<file path="src/rtl/lsu_mem_port_if.sv">
// Request/response and memory-port bundle for lsu_mem_port.
// master = execute stage plus memory; slave = the load/store unit.
interface lsu_mem_port_if;
  logic        req_valid;
  logic        req_ready;
  logic        req_we;
  logic [2:0]  req_funct3;
  logic [31:0] req_addr;
  logic [31:0] req_wdata;
  logic        resp_valid;
  logic [31:0] resp_rdata;
  logic        resp_misaligned;
  logic        mem_rw;
  logic [31:0] mem_ain;
  logic [31:0] mem_din;
  logic [31:0] mem_dout;

  modport master (
    output req_valid, req_we, req_funct3, req_addr, req_wdata,
    input  req_ready, resp_valid, resp_rdata, resp_misaligned,
    input  mem_rw, mem_ain, mem_din,
    output mem_dout
  );

  modport slave (
    input  req_valid, req_we, req_funct3, req_addr, req_wdata,
    output req_ready, resp_valid, resp_rdata, resp_misaligned,
    output mem_rw, mem_ain, mem_din,
    input  mem_dout
  );
endinterface

</file>
<file path="src/rtl/lsu_mem_port.sv">
// RV32 load/store unit over a word-only memory port; sub-word stores use read-modify-write.
// Optional LSU_MISALIGN_TRAP_EN: reject misaligned half/word accesses instead of masking the address.

// One byte lane of the store merge: keep the old memory byte or take the new one.
module lsu_byte_lane (
  input  logic       sel,
  input  logic [7:0] old_b,
  input  logic [7:0] new_b,
  output logic [7:0] out_b
);
  assign out_b = sel ? new_b : old_b;
endmodule

module lsu_mem_port #(
  parameter int MEM_WORDS = 1024,
  parameter int IDX_BITS  = $clog2(MEM_WORDS)
) (
  input logic          clock,
  input logic          reset,
  lsu_mem_port_if.slave bus
);
  localparam int NUM_LANES = 4;

  typedef enum logic [1:0] {IDLE, READ, MERGE, WRITE} state_t;
  typedef enum logic [1:0] {SZ_B, SZ_H, SZ_W} size_t;

  typedef struct packed {
    logic                we;
    logic                uns;
    size_t               size;
    logic [IDX_BITS+1:0] addr;
    logic [31:0]         wdata;
  } req_t;

  state_t state;
  req_t   rq;
  req_t   nreq;
  logic   accept;

  // Bits above the word index alias onto the same memory word.
  logic unused_addr_hi;
  assign unused_addr_hi = ^bus.req_addr[31:IDX_BITS+2];

  always_comb begin
    nreq       = '0;
    nreq.we    = bus.req_we;
    nreq.uns   = bus.req_funct3[2];
    nreq.addr  = bus.req_addr[IDX_BITS+1:0];
    nreq.wdata = bus.req_wdata;
    case (bus.req_funct3[1:0])
      2'b00:   nreq.size = SZ_B;
      2'b01:   nreq.size = SZ_H;
      default: nreq.size = SZ_W;
    endcase
`ifndef LSU_MISALIGN_TRAP_EN
    // Without the trap, force natural alignment so the access proceeds on the containing lane.
    if (nreq.size == SZ_H) nreq.addr[0]   = 1'b0;
    if (nreq.size == SZ_W) nreq.addr[1:0] = 2'b00;
`endif
  end

`ifdef LSU_MISALIGN_TRAP_EN
  logic misaligned;
  logic mis_pend;
  assign misaligned = ((nreq.size == SZ_H) &&  nreq.addr[0]) ||
                      ((nreq.size == SZ_W) && (nreq.addr[1:0] != 2'b00));
`else
  assign bus.resp_misaligned = 1'b0;
`endif

  assign bus.req_ready = (state == IDLE) && !reset;
  assign accept        = bus.req_valid && bus.req_ready;

  // Store lane enables and the store data replicated across every lane it may land in.
  logic [NUM_LANES-1:0]      be;
  logic [NUM_LANES-1:0][7:0] wrep;
  logic [NUM_LANES-1:0][7:0] merged;

  always_comb begin
    case (rq.size)
      SZ_B: begin
        be   = 4'b0001 << rq.addr[1:0];
        wrep = {4{rq.wdata[7:0]}};
      end
      SZ_H: begin
        be   = rq.addr[1] ? 4'b1100 : 4'b0011;
        wrep = {2{rq.wdata[15:0]}};
      end
      default: begin
        be   = 4'b1111;
        wrep = rq.wdata;
      end
    endcase
  end

  for (genvar i = 0; i < NUM_LANES; i++) begin : g_lane
    lsu_byte_lane u_lane (
      .sel   (be[i]),
      .old_b (bus.mem_dout[8*i +: 8]),
      .new_b (wrep[i]),
      .out_b (merged[i])
    );
  end

  // Load lane extraction and extension.
  logic [7:0]  ld_b;
  logic [15:0] ld_h;
  logic [31:0] ld_ext;

  always_comb begin
    ld_b = bus.mem_dout[{rq.addr[1:0], 3'b000} +: 8];
    ld_h = rq.addr[1] ? bus.mem_dout[31:16] : bus.mem_dout[15:0];
    case (rq.size)
      SZ_B:    ld_ext = {{24{!rq.uns && ld_b[7]}}, ld_b};
      SZ_H:    ld_ext = {{16{!rq.uns && ld_h[15]}}, ld_h};
      default: ld_ext = bus.mem_dout;
    endcase
  end

  // Write enable is gated by reset so an aborted merge never commits.
  assign bus.mem_rw  = !reset && ((state == WRITE) || ((state == MERGE) && rq.we));
  assign bus.mem_ain = {{(32-IDX_BITS){1'b0}}, rq.addr[IDX_BITS+1:2]};
  assign bus.mem_din = (state == MERGE) ? merged : rq.wdata;

  always_ff @(posedge clock) begin
    if (reset) begin
      state          <= IDLE;
      rq             <= '0;
      bus.resp_valid <= 1'b0;
      bus.resp_rdata <= '0;
`ifdef LSU_MISALIGN_TRAP_EN
      bus.resp_misaligned <= 1'b0;
      mis_pend            <= 1'b0;
`endif
    end else begin
      bus.resp_valid <= 1'b0;
`ifdef LSU_MISALIGN_TRAP_EN
      bus.resp_misaligned <= 1'b0;
      // A rejected request answers one edge after accept while the FSM stays in IDLE.
      if (mis_pend) begin
        bus.resp_valid      <= 1'b1;
        bus.resp_misaligned <= 1'b1;
        bus.resp_rdata      <= '0;
        mis_pend            <= 1'b0;
      end
`endif
      case (state)
        IDLE: begin
          if (accept) begin
            rq <= nreq;
`ifdef LSU_MISALIGN_TRAP_EN
            if (misaligned) mis_pend <= 1'b1;
            else
`endif
            state <= (nreq.we && (nreq.size == SZ_W)) ? WRITE : READ;
          end
        end
        READ: state <= MERGE;
        MERGE: begin
          bus.resp_valid <= 1'b1;
          bus.resp_rdata <= rq.we ? 32'd0 : ld_ext;
          state          <= IDLE;
        end
        WRITE: begin
          bus.resp_valid <= 1'b1;
          bus.resp_rdata <= '0;
          state          <= IDLE;
        end
        default: state <= IDLE;
      endcase
    end
  end
endmodule
</file>
<file path="src/flat_wrapper.sv">
// flat-port wrapper written by rule: the top's interface ports become plain ports
module lsu_mem_port_flat 
#(
  parameter int MEM_WORDS = 1024,
  parameter int IDX_BITS  = $clog2(MEM_WORDS)
)
  (clock, reset, bus_req_valid, bus_req_we, bus_req_funct3, bus_req_addr, bus_req_wdata, bus_req_ready, bus_resp_valid, bus_resp_rdata, bus_resp_misaligned, bus_mem_rw, bus_mem_ain, bus_mem_din, bus_mem_dout);
  lsu_mem_port_if bus_i ();
  input logic clock;
  input logic reset;
  input wire logic [$bits(bus_i.req_valid)-1:0] bus_req_valid;
  input wire logic [$bits(bus_i.req_we)-1:0] bus_req_we;
  input wire logic [$bits(bus_i.req_funct3)-1:0] bus_req_funct3;
  input wire logic [$bits(bus_i.req_addr)-1:0] bus_req_addr;
  input wire logic [$bits(bus_i.req_wdata)-1:0] bus_req_wdata;
  output wire logic [$bits(bus_i.req_ready)-1:0] bus_req_ready;
  output wire logic [$bits(bus_i.resp_valid)-1:0] bus_resp_valid;
  output wire logic [$bits(bus_i.resp_rdata)-1:0] bus_resp_rdata;
  output wire logic [$bits(bus_i.resp_misaligned)-1:0] bus_resp_misaligned;
  output wire logic [$bits(bus_i.mem_rw)-1:0] bus_mem_rw;
  output wire logic [$bits(bus_i.mem_ain)-1:0] bus_mem_ain;
  output wire logic [$bits(bus_i.mem_din)-1:0] bus_mem_din;
  input wire logic [$bits(bus_i.mem_dout)-1:0] bus_mem_dout;
  assign bus_i.req_valid = bus_req_valid;
  assign bus_i.req_we = bus_req_we;
  assign bus_i.req_funct3 = bus_req_funct3;
  assign bus_i.req_addr = bus_req_addr;
  assign bus_i.req_wdata = bus_req_wdata;
  assign bus_req_ready = bus_i.req_ready;
  assign bus_resp_valid = bus_i.resp_valid;
  assign bus_resp_rdata = bus_i.resp_rdata;
  assign bus_resp_misaligned = bus_i.resp_misaligned;
  assign bus_mem_rw = bus_i.mem_rw;
  assign bus_mem_ain = bus_i.mem_ain;
  assign bus_mem_din = bus_i.mem_din;
  assign bus_i.mem_dout = bus_mem_dout;
  lsu_mem_port #(.MEM_WORDS(MEM_WORDS), .IDX_BITS(IDX_BITS)) u_core (.clock(clock), .reset(reset), .bus(bus_i));
endmodule
</file>
<file path="config.mk">
export PLATFORM = ihp-sg13g2
export DESIGN_NAME = lsu_mem_port_flat
export DESIGN_NICKNAME = d
export VERILOG_FILES = /design/src/rtl/lsu_mem_port_if.sv /design/src/rtl/lsu_mem_port.sv /design/src/flat_wrapper.sv
export SDC_FILE = /design/constraint.sdc
export NUM_CORES = 1
export LEC_CHECK = 0
export BUFFER_PORTS_ARGS = -buffer_cell sg13g2_buf_2
export CORE_ASPECT_RATIO = 0.8
export CORE_MARGIN = 20
export CORE_UTILIZATION = 50
export CTS_CLUSTER_SIZE = 4
export DETAILED_ROUTE_END_ITERATION = 16
export PLACE_DENSITY_LB_ADDON = 0.3
export SLEW_MARGIN = 20
export SYNTH_ARGS = -nofsm -noshare
export SYNTH_HDL_FRONTEND = slang
export SYNTH_SLANG_ARGS = --single-unit
export TNS_END_PERCENT = 50
</file>
<file path="constraint.sdc">
create_clock -name clock -period 1.79 [get_ports clock]
set_clock_uncertainty 0.2 [all_clocks]
set_input_delay 0.0895 -clock clock [delete_from_list [all_inputs] [get_ports clock]]
set_output_delay 0.0895 -clock clock [all_outputs]
set_load 0.02 [all_outputs]
</file>
==> summary.txt, run 1 <==
Min path
  • Worst Hold Depth: 2
  • Hold Crit Start: u_core.rq[25]
  • Hold Path End: u_core.rq[25]
  • Tightest Hold Check Type: reg -> reg

Setup path
  • Crit path buf inv count: 3
  • Worst Setup End Kind: flop
  • Critical Path RT: 1.76 ns
  • Slowest cell on the critical path: dlygate4sd3_1
  • Delay-heaviest family, CP: buffers and inverters
  • Worst R2R End: u_core.bus.resp_rdata[3]
  • Worst r2r path cells: 8
  • Critical path class: in -> reg
  • Reg2reg start: u_core.rq[33]
  • Crit path cell chain: dlygate4sd3_1 -> buf_2 -> nand2b_1 -> nand2b_1 -> a21o_1 -> dlygate4sd3_1 -> nand3_1
  • Worst EP arrival: 1.72 ns
  • CP startpoint kind: input pin
  • Peak fanout along the critical path: 8
  • Max stage delay on crit path: 0.38 ns
  • R2R Setup Slk: 0.07 ns

Clocking
  • H-tree depth: 4
  • CTS tree: built
  • Max clock buf depth: 2
  • Clock slew at reported path FFs: 0.03 ns
  • Sink Count: 83
  • Worst-skew pair later-pin latency: approximately 0.29 ns
  • CTS Root Cell: buf_8
  • CTS buffer count: 17

Synthesis
  • Mapped cell area: between 8000 and 9000 um^2
  • Cells after synthesis: 603
  • Seq cells post-synth: 83
  • Distinct cells, synth: 33
  • Post-synthesis sequential area ratio: 45.3%
  • Synth Warn #: 1
  • Mean Syn Cell Area: 14.9 um^2

STA
  • Shortest period the worst path allows: 1.75 ns
  • Slew headroom: 83.5%
  • Pins over their fanout limit: 1
  • Final hold viol count: 0
  • Final critical-path share of the clock period: 97.8%
  • Slew @ Worst Pin: a little over 0.4 ns
  • Final slew viol count: 0
  • Worst hold slack: 0.101 ns
  • Maximum clock frequency: 0.571 GHz
  • Final setup fails: 0

Layout
  • Area occupied by registers: 4070 um^2
  • Inserted Diodes: 0
  • FILL cells: 741
  • Layout area overhead: 46.7%
  • Nets: 1058
  • Post-layout util: between 70% and 80%
  • Multi-input logic area: 4000 um^2
  • Share of cells above drive strength 1: about a fifth

GRT
  • Antenna violations before repair: 0
  • First-pass GRT wire length: 40400 um
  • Remaining Overflow, GRT: 0
  • GRT Overall Usage: 11.8%
  • Vias in the first global route: 5577
  • Largest net degree at the start of global routing: 17

Status
  • Outcome: finished with violations
  • Failing checks: max-fanout violations

Die
  • Die Ht: 160 um
  • Core box area: around 17000 um^2
  • Rows: 31
  • Die ar.: 30400 um^2
  • Die X: 190 um
  • I/O pins: 203
  • Tap Count: 0
  • Initial Util: 51.3%

Placement
  • Dpl hpwl: about 21000 um
  • GPL Wtd Cong: 0.583
  • Buffers on Ports: 159

Route
  • Via count: 5613
  • Wire length per cell: 28.5 um
  • Post-route DRC: 0
  • First drt pass iteration count: 4
  • Post-route antenna net violation count: 0
  • Via/cell ratio: 5.81
  • Initial detailed-routing violation count: 301
  • Final wirelength: 27600 um

Power
  • P_leak: 381 nW
  • Pwr dens: around 400 nW/um^2
  • Max VDD drop: about 4700 uV

Run
  • Max-cap viol count: 0
[per-layer routing]
layer   wire length, um  GRT usage, %  vias up
Metal1                -             -     2722
Metal2            14000          29.7     2553
Metal3            11700          18.0      324
Metal4             1840         0.807       14
Metal5               77             0        -
[sequential cells by signal, indices dropped and copies added (netlist names)]
name,count
u_core.rq,38
u_core.bus.resp_rdata,32
u_core.bus.mem_ain,10
u_core.state,2
u_core.bus.resp_valid,1
[power breakdown]
part	total (mW)	internal, mW	switching [mW]
clock	1.99	1.36	0.629
combinational	0.666	0.304	0.362
sequential	2.65	2.61	0.0413
[cells by family after synthesis]
kind of cell           Yosys count  share of synthesized area [%]
AOI/OAI and AO/OA              172                           20.1
and+or+nand+nor                237                           21.8
buffers and inverters           97                           10.2
DFF                             83                           45.3
other                            2                          0.162
muxes                           12                           2.42
[Yosys cell counts, drive strengths merged]
| cell type | number | area share, % |
|---|---|---|
| nand2 | 130 | 11 |
| a21oi | 62 | 6.3 |
| and2 | 2 | 0.20 |
| a221oi | 10 | 1.6 |
| and3 | 4 | 0.57 |
| tiehi | 1 | 0.081 |
| tielo | 1 | 0.081 |
| nand2b | 12 | 1.2 |
| buf | 85 | 9.4 |
| nor3 | 20 | 2.3 |
| or2 | 2 | 0.20 |
| a21o | 26 | 3.7 |
| inv | 12 | 0.81 |
| and4 | 3 | 0.48 |
| nor2 | 24 | 2.1 |
| a22oi | 53 | 6.4 |
| o21ai | 21 | 2.1 |
| dfrbpq | 83 | 45 |
| or4 | 1 | 0.16 |
| nor2b | 25 | 2.6 |
| nand3b | 2 | 0.28 |
| nand3 | 12 | 1.2 |
| mux2 | 12 | 2.4 |
[how the worst max path moves through the flow]
stage / from / end / slack, ns / cells after the start
after floorplan: u_core.state[0] / u_core.rq[10] / 0.59 / 8
after global placement: u_core.state[1] / bus_mem_din[7] / 0.31 / 6
after detailed placement: u_core.state[1] / bus_mem_din[7] / 0.27 / 6
after CTS: u_core.rq[33] / bus_mem_din[8] / 0.001 / 6
after global routing: u_core.rq[44] / bus_mem_din[8] / -0.002 / 7
final: reset / u_core.bus.resp_rdata[3] / 0.04 / 7
[metrics by stage]
stage               cell area, um^2  worst slack, ns  instances   TNS, ns  power, mW
global placement              10800            0.311        842         0       3.18
CTS                           13100          0.00101        963         0       5.30
global route                  13200         -0.00168        966  -0.00168       5.45
detailed placement            10800            0.272        842         0       3.19
floorplan                      9740            0.587        707         0       2.98
finish                        13200           0.0387        966         0       5.31
[repair_timing]
| item | in CTS | in global routing |
|---|---|---|
| resized for setup | 2 | 16 |
| endpoints found under the hold margin | 83 | 0 |
| endpoints found under the setup margin | 11 | 33 |
| setup buffers | 0 | 3 |
| pin swaps | 0 | 3 |
| hold buffers | 91 | 0 |
[cell usage in the layout (no fill, tap or decap), types with 16 or more instances in the layout]
cell type        n
buf_1           53
buf_2          167
o21ai_1         21
inv_1           23
tielo           23
a21oi_1         61
dfrbpq_1        82
buf_16          16
nand2_1        127
a21o_1          26
nor3_1          17
dlygate4sd3_1   90
nor2_1          21
a22oi_1         53
tiehi           83
nor2b_1         22
[final cells by class]
cell class	count	area share, %
clock inverters	13	0.537
inverters	12	0.579
multi-input cells	421	30.4
flip-flops and latches	83	30.9
clock buffers	17	5.69
tie cells	106	5.84
repair buffers	314	26.1
[worst reg2reg max path, stage delays in order (launching register included)]
cell	delay (ns)
dfrbpq_1	0.23
buf_1	0.17
buf_2	0.15
buf_2	0.13
nor2b_1	0.05
a22oi_1	0.09
a21o_1	0.13
dlygate4sd3_1	0.37
nand3_1	0.08
No activity file was read; power rests on OpenSTA's default activity.
==> run 2: changes to the inputs <==
SETUP_SLACK_MARGIN = 0.1   (was not set)
==> run 2 against run 1 <==
Against the previous run: the run still ends with max-fanout violations unresolved; total power is 0.15% lower; clock power barely moved; global-route usage is 0.093 points higher; via count up 0.45%; non-clock buffer count down 2; combinational power about the same; critical path depth is 1 lower; utilization fell by 0.22 points; hold slack worse by 0.0018 ns; die area did not move; first-iteration DRC count increased by 30%; register-to-register slack better by 0.15 ns; largest cell class unchanged; highest routed layer unchanged.
==> summary.txt, run 2 (synthesis results as in run 1) <==
Die
  • Die Ht: 160 um (unchanged)
  • Die X: 190 um (unchanged)
  • Die ar.: 30400 um^2 (unchanged)
  • Tap Count: 0 (unchanged)
  • Core box area: 17500 um^2 (unchanged)
  • Rows: 31 (unchanged)
  • Initial Util: 51.3% (unchanged)
  • I/O pins: 203 (unchanged)

Clocking
  • Max clock buf depth: 2 (unchanged)
  • H-tree depth: 4 (unchanged)
  • CTS Root Cell: buf_8
  • CTS buffer count: 17 (unchanged)
  • Clock slew at reported path FFs: 0.03 ns (about the same)
  • Worst-skew pair later-pin latency: 0.29 ns (about the same)
  • Sink Count: 83 (unchanged)
  • CTS tree: built

Layout
  • Post-layout util: 75.1% (-0.22 points)
  • Fin cells: 964 (-0.21%)
  • Commonest cells after routing, fill and taps aside: buf_2, nand2_1, dlygate4sd3_1
  • Max reg flops: 38 (unchanged)
  • FILL cells: 739 (-0.27%)
  • Non-Filler Cell Area, Final: 13100 um^2 (-0.29%)
  • Share of cells above drive strength 1: 22.0% (+0.77 points)
  • Inserted Diodes: 0 (unchanged)
  • Most common cell after layout, fill and taps aside: buf_2
  • Layout area overhead: 46.2%
  • Nets: 1056 (-0.19%)
  • Most flops, register: u_core.rq

STA
  • Pins over their fanout limit: 1 (unchanged)
  • Final slew viol count: 0 (unchanged)
  • Fin Setup TNS: 0 ns (unchanged)
  • Final critical-path share of the clock period: 93.8% (-4.0 points)
  • RSZ-0062 raised after global routing: true
  • Shortest period the worst path allows: 1.68 ns (-0.0714 ns)
  • Setup ws final: 0.110 ns (+0.0714 ns)
  • Slew headroom: 83.9% (+0.43 points)
  • Maximum clock frequency: 0.595 GHz (+4.3%)
  • Final hold viol count: 0 (unchanged)
  • Slew @ Worst Pin: 0.404 ns (-0.0107 ns)
  • Final setup fails: 0 (unchanged)
  • Worst hold slack: 0.0989 ns (-0.00176 ns)

Setup path
  • Critical Path RT: 1.50 ns (-0.26 ns)
  • CP startpoint kind: flop
  • Worst EP arrival: 1.39 ns (-0.33 ns)
  • Worst Setup End Kind: output pin
  • Critical path class: reg -> out
  • Peak fanout along the critical path: 7 (-1)

GRT
  • GRT Overall Usage: 11.9% (+0.093 points)
  • First-pass GRT wire length: 40700 um (+0.91%)
  • Remaining Overflow, GRT: 0 (unchanged)
  • Largest net degree at the start of global routing: 17 (unchanged)
  • Antenna violations before repair: 0 (unchanged)
  • Vias in the first global route: 5603 (+0.47%)

Power
  • Clock power share: 37.4% (about the same)
  • Max VDD drop: 4720 uV (-0.53%)
  • Net Sw Power: 1.02 mW (-0.71%)
  • Part of the power in combinational logic: 12.5% (about the same)
  • P_leak: 384 nW (+0.66%)
  • Total power: 5.30 mW (-0.15%)
  • Pwr dens: 403 nW/um^2 (+0.14%)
  • Part of the power in registers: 50.1% (about the same)
  • Switching share of power: 19.3% (-0.11 points)
  • Internal power contribution: 4.27 mW (about the same)

Route
  • Via count: 5638 (+0.45%)
  • Post-route DRC: 0 (unchanged)
  • Final wirelength: 27600 um (+0.25%)
  • Wire length per cell: 28.7 um (+0.46%)
  • Via/cell ratio: 5.85 (+0.65%)
  • Post-route antenna net violation count: 0 (unchanged)
  • Initial detailed-routing violation count: 391 (+30%)
  • First drt pass iteration count: 5 (+1)

Placement
  • DP Area: 10800 um^2 (unchanged)
  • Dpl hpwl: 20900 um (unchanged)
  • Inst Count DP: 842 (unchanged)
  • Buffers on Ports: 159 (unchanged)
  • DP Worst Slack: 0.272 ns (unchanged)
  • GPL Wtd Cong: 0.583 (unchanged)

Status
  • Failing checks: max-fanout violations
  • Outcome: finished with violations

Run
  • Max-cap viol count: 0 (unchanged)

Min path
  • Tightest Hold Check Type: reg -> reg
run 2: cell count changes in the layout (fill, tap and decap cells not counted), moves of 2 or more:
cell / previous run / this run
dfrbpq_2: 1 / 3
buf_2: 167 / 169
dfrbpq_1: 82 / 80
dlygate4sd3_1: 90 / 85
buf_4: 2 / 4
run 2: cell type report:
cell class,instances,area (um^2),share of cell area (%)
clock buffers,17,749,5.71
clock inverters,13,70.8,0.539
inverters,12,72.6,0.553
multi-input cells,421,4000,30.4
flip-flops and latches,83,4070,31.0
tie cells,106,769,5.86
repair buffers,312,3400,25.9
run 2: worst max-delay path: stages (launching register included):
cell and delay, ns:
dfrbpq_2 0.22, nor2b_2 0.15, nand2_2 0.14, a21oi_2 0.12, buf_4 0.16, mux2_1 0.20
buf_2 0.12
run 2: power by group through the flow:
stage                     Combinational (mW)  Clock (mW)  Sequential [mW]
after CTS                              0.636        2.01             2.65
final                                  0.664        1.98             2.65
after global placement                 0.506           0             2.67
after global routing                   0.711        2.08             2.66
after floorplan                        0.313           0             2.67
after detailed placement               0.518           0             2.67
run 2: what timing repair did:
| item | 4_1_cts | 5_1_grt |
|---|---|---|
| setup buffers | 3 | 4 |
| pin swaps | 0 | 1 |
| gates resized for setup | 8 | 16 |
| hold buffers | 85 | 0 |
| setup endpoints to repair | 26 | 32 |
| hold endpoints to repair | 83 | 0 |
run 2: metal layers:
metal	routed length (um)	GRT usage [%]	up-vias
Metal5	115	0.0690	-
Metal4	1920	0.807	12
Metal3	11700	18.0	314
Metal2	13900	29.9	2591
Metal1	-	-	2721
run 2: path summary, 6_finish.rpt:
check,slack (ns),start,cells after the start,to
worst max-delay path,0.11,u_core.state[1],6,bus_mem_din[1]
worst max register to register,0.22,u_core.state[0],6,u_core.rq[44]
worst min register to register,0.1,u_core.bus.mem_ain[4],2,u_core.bus.mem_ain[4]
worst min-delay path,0.1,u_core.bus.mem_ain[4],2,u_core.bus.mem_ain[4]
==> run 3: changes to the inputs <==
BUFFER_PORTS_ARGS = -buffer_cell sg13g2_buf_4   (was -buffer_cell sg13g2_buf_2)
REMOVE_ABC_BUFFERS = 1   (was not set)
==> run 3 against run 2 <==
Against the previous run: the run still ends with max-fanout violations unresolved; clock power is essentially flat; sequential share of layout area fell by 1.8 points; sequential power is essentially flat; critical path type unchanged; critical endpoint is now bus_mem_din[17]; largest cell class is now buffers; largest power group unchanged.
==> summary.txt, run 3 (synthesis results as in run 1) <==
STA
  • Setup ws final: 0.142 ns (+0.0322 ns)
  • RSZ-0062 raised after global routing: true
  • Final setup fails: 0 (unchanged)
  • Final hold viol count: 0 (unchanged)
  • Pins over their fanout limit: 1 (unchanged)
  • Shortest period the worst path allows: 1.65 ns (-0.0322 ns)
  • Maximum clock frequency: 0.607 GHz (+2.0%)
  • Slew @ Worst Pin: 0.354 ns (-0.0491 ns)
  • Final slew viol count: 0 (unchanged)
  • Final critical-path share of the clock period: 92.1% (-1.8 points)
  • Worst hold slack: 0.102 ns (+0.00324 ns)
  • Slew headroom: 85.9% (+2.0 points)

Setup path
  • R2R Setup Slk: 0.14 ns (-0.08 ns)
  • CP startpoint kind: flop
  • Worst R2R End: u_core.bus.resp_rdata[4]
  • Timing startpoint of the critical path: u_core.rq[32]
  • Worst Setup End Kind: output pin
  • Worst r2r path cells: 6 (unchanged)
  • Critical Path RT: 1.50 ns (about the same)
  • Reg2reg start: u_core.rq[33]
  • Worst EP arrival: 1.36 ns (-0.03 ns)
  • Critical path class: reg -> out
  • Worst Setup EP: bus_mem_din[17]
  • Peak fanout along the critical path: 7 (unchanged)

Clocking
  • CTS buffer count: 17 (unchanged)
  • Sink Count: 83 (unchanged)
  • CTS tree: built
  • CTS Root Cell: buf_8
  • Worst-skew pair later-pin latency: 0.29 ns (about the same)
  • Max clock buf depth: 2 (unchanged)
  • H-tree depth: 4 (unchanged)
  • Clock slew at reported path FFs: 0.03 ns (about the same)

Route
  • Initial detailed-routing violation count: 441 (+13%)
  • Wire length per cell: 28.1 um (-2.1%)
  • Via count: 5630 (-0.14%)
  • Post-route antenna net violation count: 0 (unchanged)
  • Post-route DRC: 0 (unchanged)
  • Final wirelength: 27000 um (-2.4%)
  • First drt pass iteration count: 5 (unchanged)
  • Via/cell ratio: 5.86 (+0.17%)

GRT
  • First-pass GRT wire length: 40600 um (-0.37%)
  • Vias in the first global route: 5539 (-1.1%)
  • GRT Overall Usage: 11.8% (-0.032 points)
  • Largest net degree at the start of global routing: 17 (unchanged)
  • Antenna violations before repair: 0 (unchanged)
  • Remaining Overflow, GRT: 0 (unchanged)

Power
  • Switching share of power: 19.0% (-0.32 points)
  • Net Sw Power: 1.02 mW (-0.41%)
  • Max VDD drop: 33100 uV (+600%)
  • Clock power share: 36.8% (-0.6 points)
  • Total power: 5.37 mW (+1.3%)
  • Part of the power in combinational logic: 13.7% (+1.2 points)
  • P_leak: 368 nW (-4.0%)
  • Part of the power in registers: 49.5% (-0.6 points)
  • Pwr dens: 385 nW/um^2 (-4.5%)
  • Internal power contribution: 4.34 mW (+1.7%)

Die
  • Initial Util: 51.3% (unchanged)
  • Die X: 190 um (unchanged)
  • Rows: 31 (unchanged)
  • Tap Count: 0 (unchanged)
  • Die Ht: 160 um (unchanged)
  • Die ar.: 30400 um^2 (unchanged)
  • I/O pins: 203 (unchanged)
  • Core box area: 17500 um^2 (unchanged)

Placement
  • Buffers on Ports: 159 (unchanged)
  • GPL Wtd Cong: 0.543 (-6.7%)
  • Dpl hpwl: 20100 um (-3.4%)
  • DP Worst Slack: 0.223 ns (-0.0492 ns)

Layout
  • Area occupied by registers: 4070 um^2 (about the same)
  • Inserted Diodes: 0 (unchanged)
  • Most common cell after layout, fill and taps aside: buf_4
  • Max reg flops: 38 (unchanged)
  • Share of cells above drive strength 1: 21.5% (-0.45 points)
  • Nets: 1053 (-0.28%)
  • Most flops, register: u_core.rq
  • Multi-input logic area: 4000 um^2 (about the same)
  • Layout area overhead: 55.2%
  • Post-layout util: 79.7% (+4.6 points)
  • FILL cells: 635 (-14%)
  • Commonest cells after routing, fill and taps aside: buf_4, nand2_1, dlygate4sd3_1, tiehi, dfrbpq_1

Run
  • Max-cap viol count: 0 (unchanged)

Status
  • Outcome: finished with violations
  • Failing checks: max-fanout violations

Min path
  • Tightest Hold Check Type: reg -> reg
-- run 3: cell count changes in the layout (fill, tap and decap cells not counted), sizes merged --
cell         before  now
buf             244  243
dlygate4sd3      85   83
-- run 3: cell type report --
class	count	area share [%]
clock buffer	17	5.38
inverter	12	0.521
sequential	83	29.2
multi-input combinational	421	28.7
timing repair buffer	309	30.2
tie	106	5.52
clock inverter	13	0.508
-- run 3: power groups by stage --
stage | clock [mW] | sequential, mW | combinational [mW]
after floorplan | 0 | 2.68 | 0.241
after global placement | 0 | 2.67 | 0.578
after detailed placement | 0 | 2.67 | 0.589
after CTS | 2.00 | 2.65 | 0.710
after global routing | 2.07 | 2.66 | 0.788
final | 1.98 | 2.65 | 0.735
-- run 3: metrics by stage --
stage	instance area [um^2]	setup TNS, ns	instances
2_1_floorplan	8890	-20.55	622
3_3_place_gp	11600	0	839
3_5_place_dp	11600	0	839
4_1_cts	13900	0	958
5_1_grt	13900	0	961
6_report	13900	0	961
-- run 3: how the worst min path moves through the flow --
stage                          startpoint               endpoint  slack (ns)  depth (start not counted)
floorplan                           reset  u_core.bus.mem_ain[0]       -0.06                          1
finish              u_core.bus.mem_ain[2]  u_core.bus.mem_ain[2]        0.10                          2
global route                u_core.rq[24]          u_core.rq[24]        0.12                          2
global placement         bus_req_addr[10]  u_core.bus.mem_ain[8]        0.06                          3
CTS                 u_core.bus.mem_ain[3]  u_core.bus.mem_ain[3]        0.10                          2
detailed placement        bus_req_addr[6]  u_core.bus.mem_ain[4]        0.06                          3
-- run 3: timing repair --
item                       in CTS  in global routing
pin swaps                       1                  2
hold endpoints to repair       81                  0
resized for setup               5                  9
setup buffers                   6                  3
setup endpoints to repair      31                 38
hold buffers                   83                  0
-- run 3: critical path, stage by stage (launching register included) --
cell	delay, ns
dfrbpq_1	0.27
nor2b_2	0.17
buf_1	0.17
nor2_2	0.08
buf_8	0.09
nor3_1	0.11
nor3_1	0.07
buf_4	0.10
-- run 3: metal layers --
layer / part of all wire, % / wire length (um) / global-route usage [%]
Metal2: 50 / 13600 / 30.1
Metal3: 43 / 11500 / 17.8
Metal4: 6.6 / 1770 / 0.660
Metal5: 0.48 / 130 / 0.161
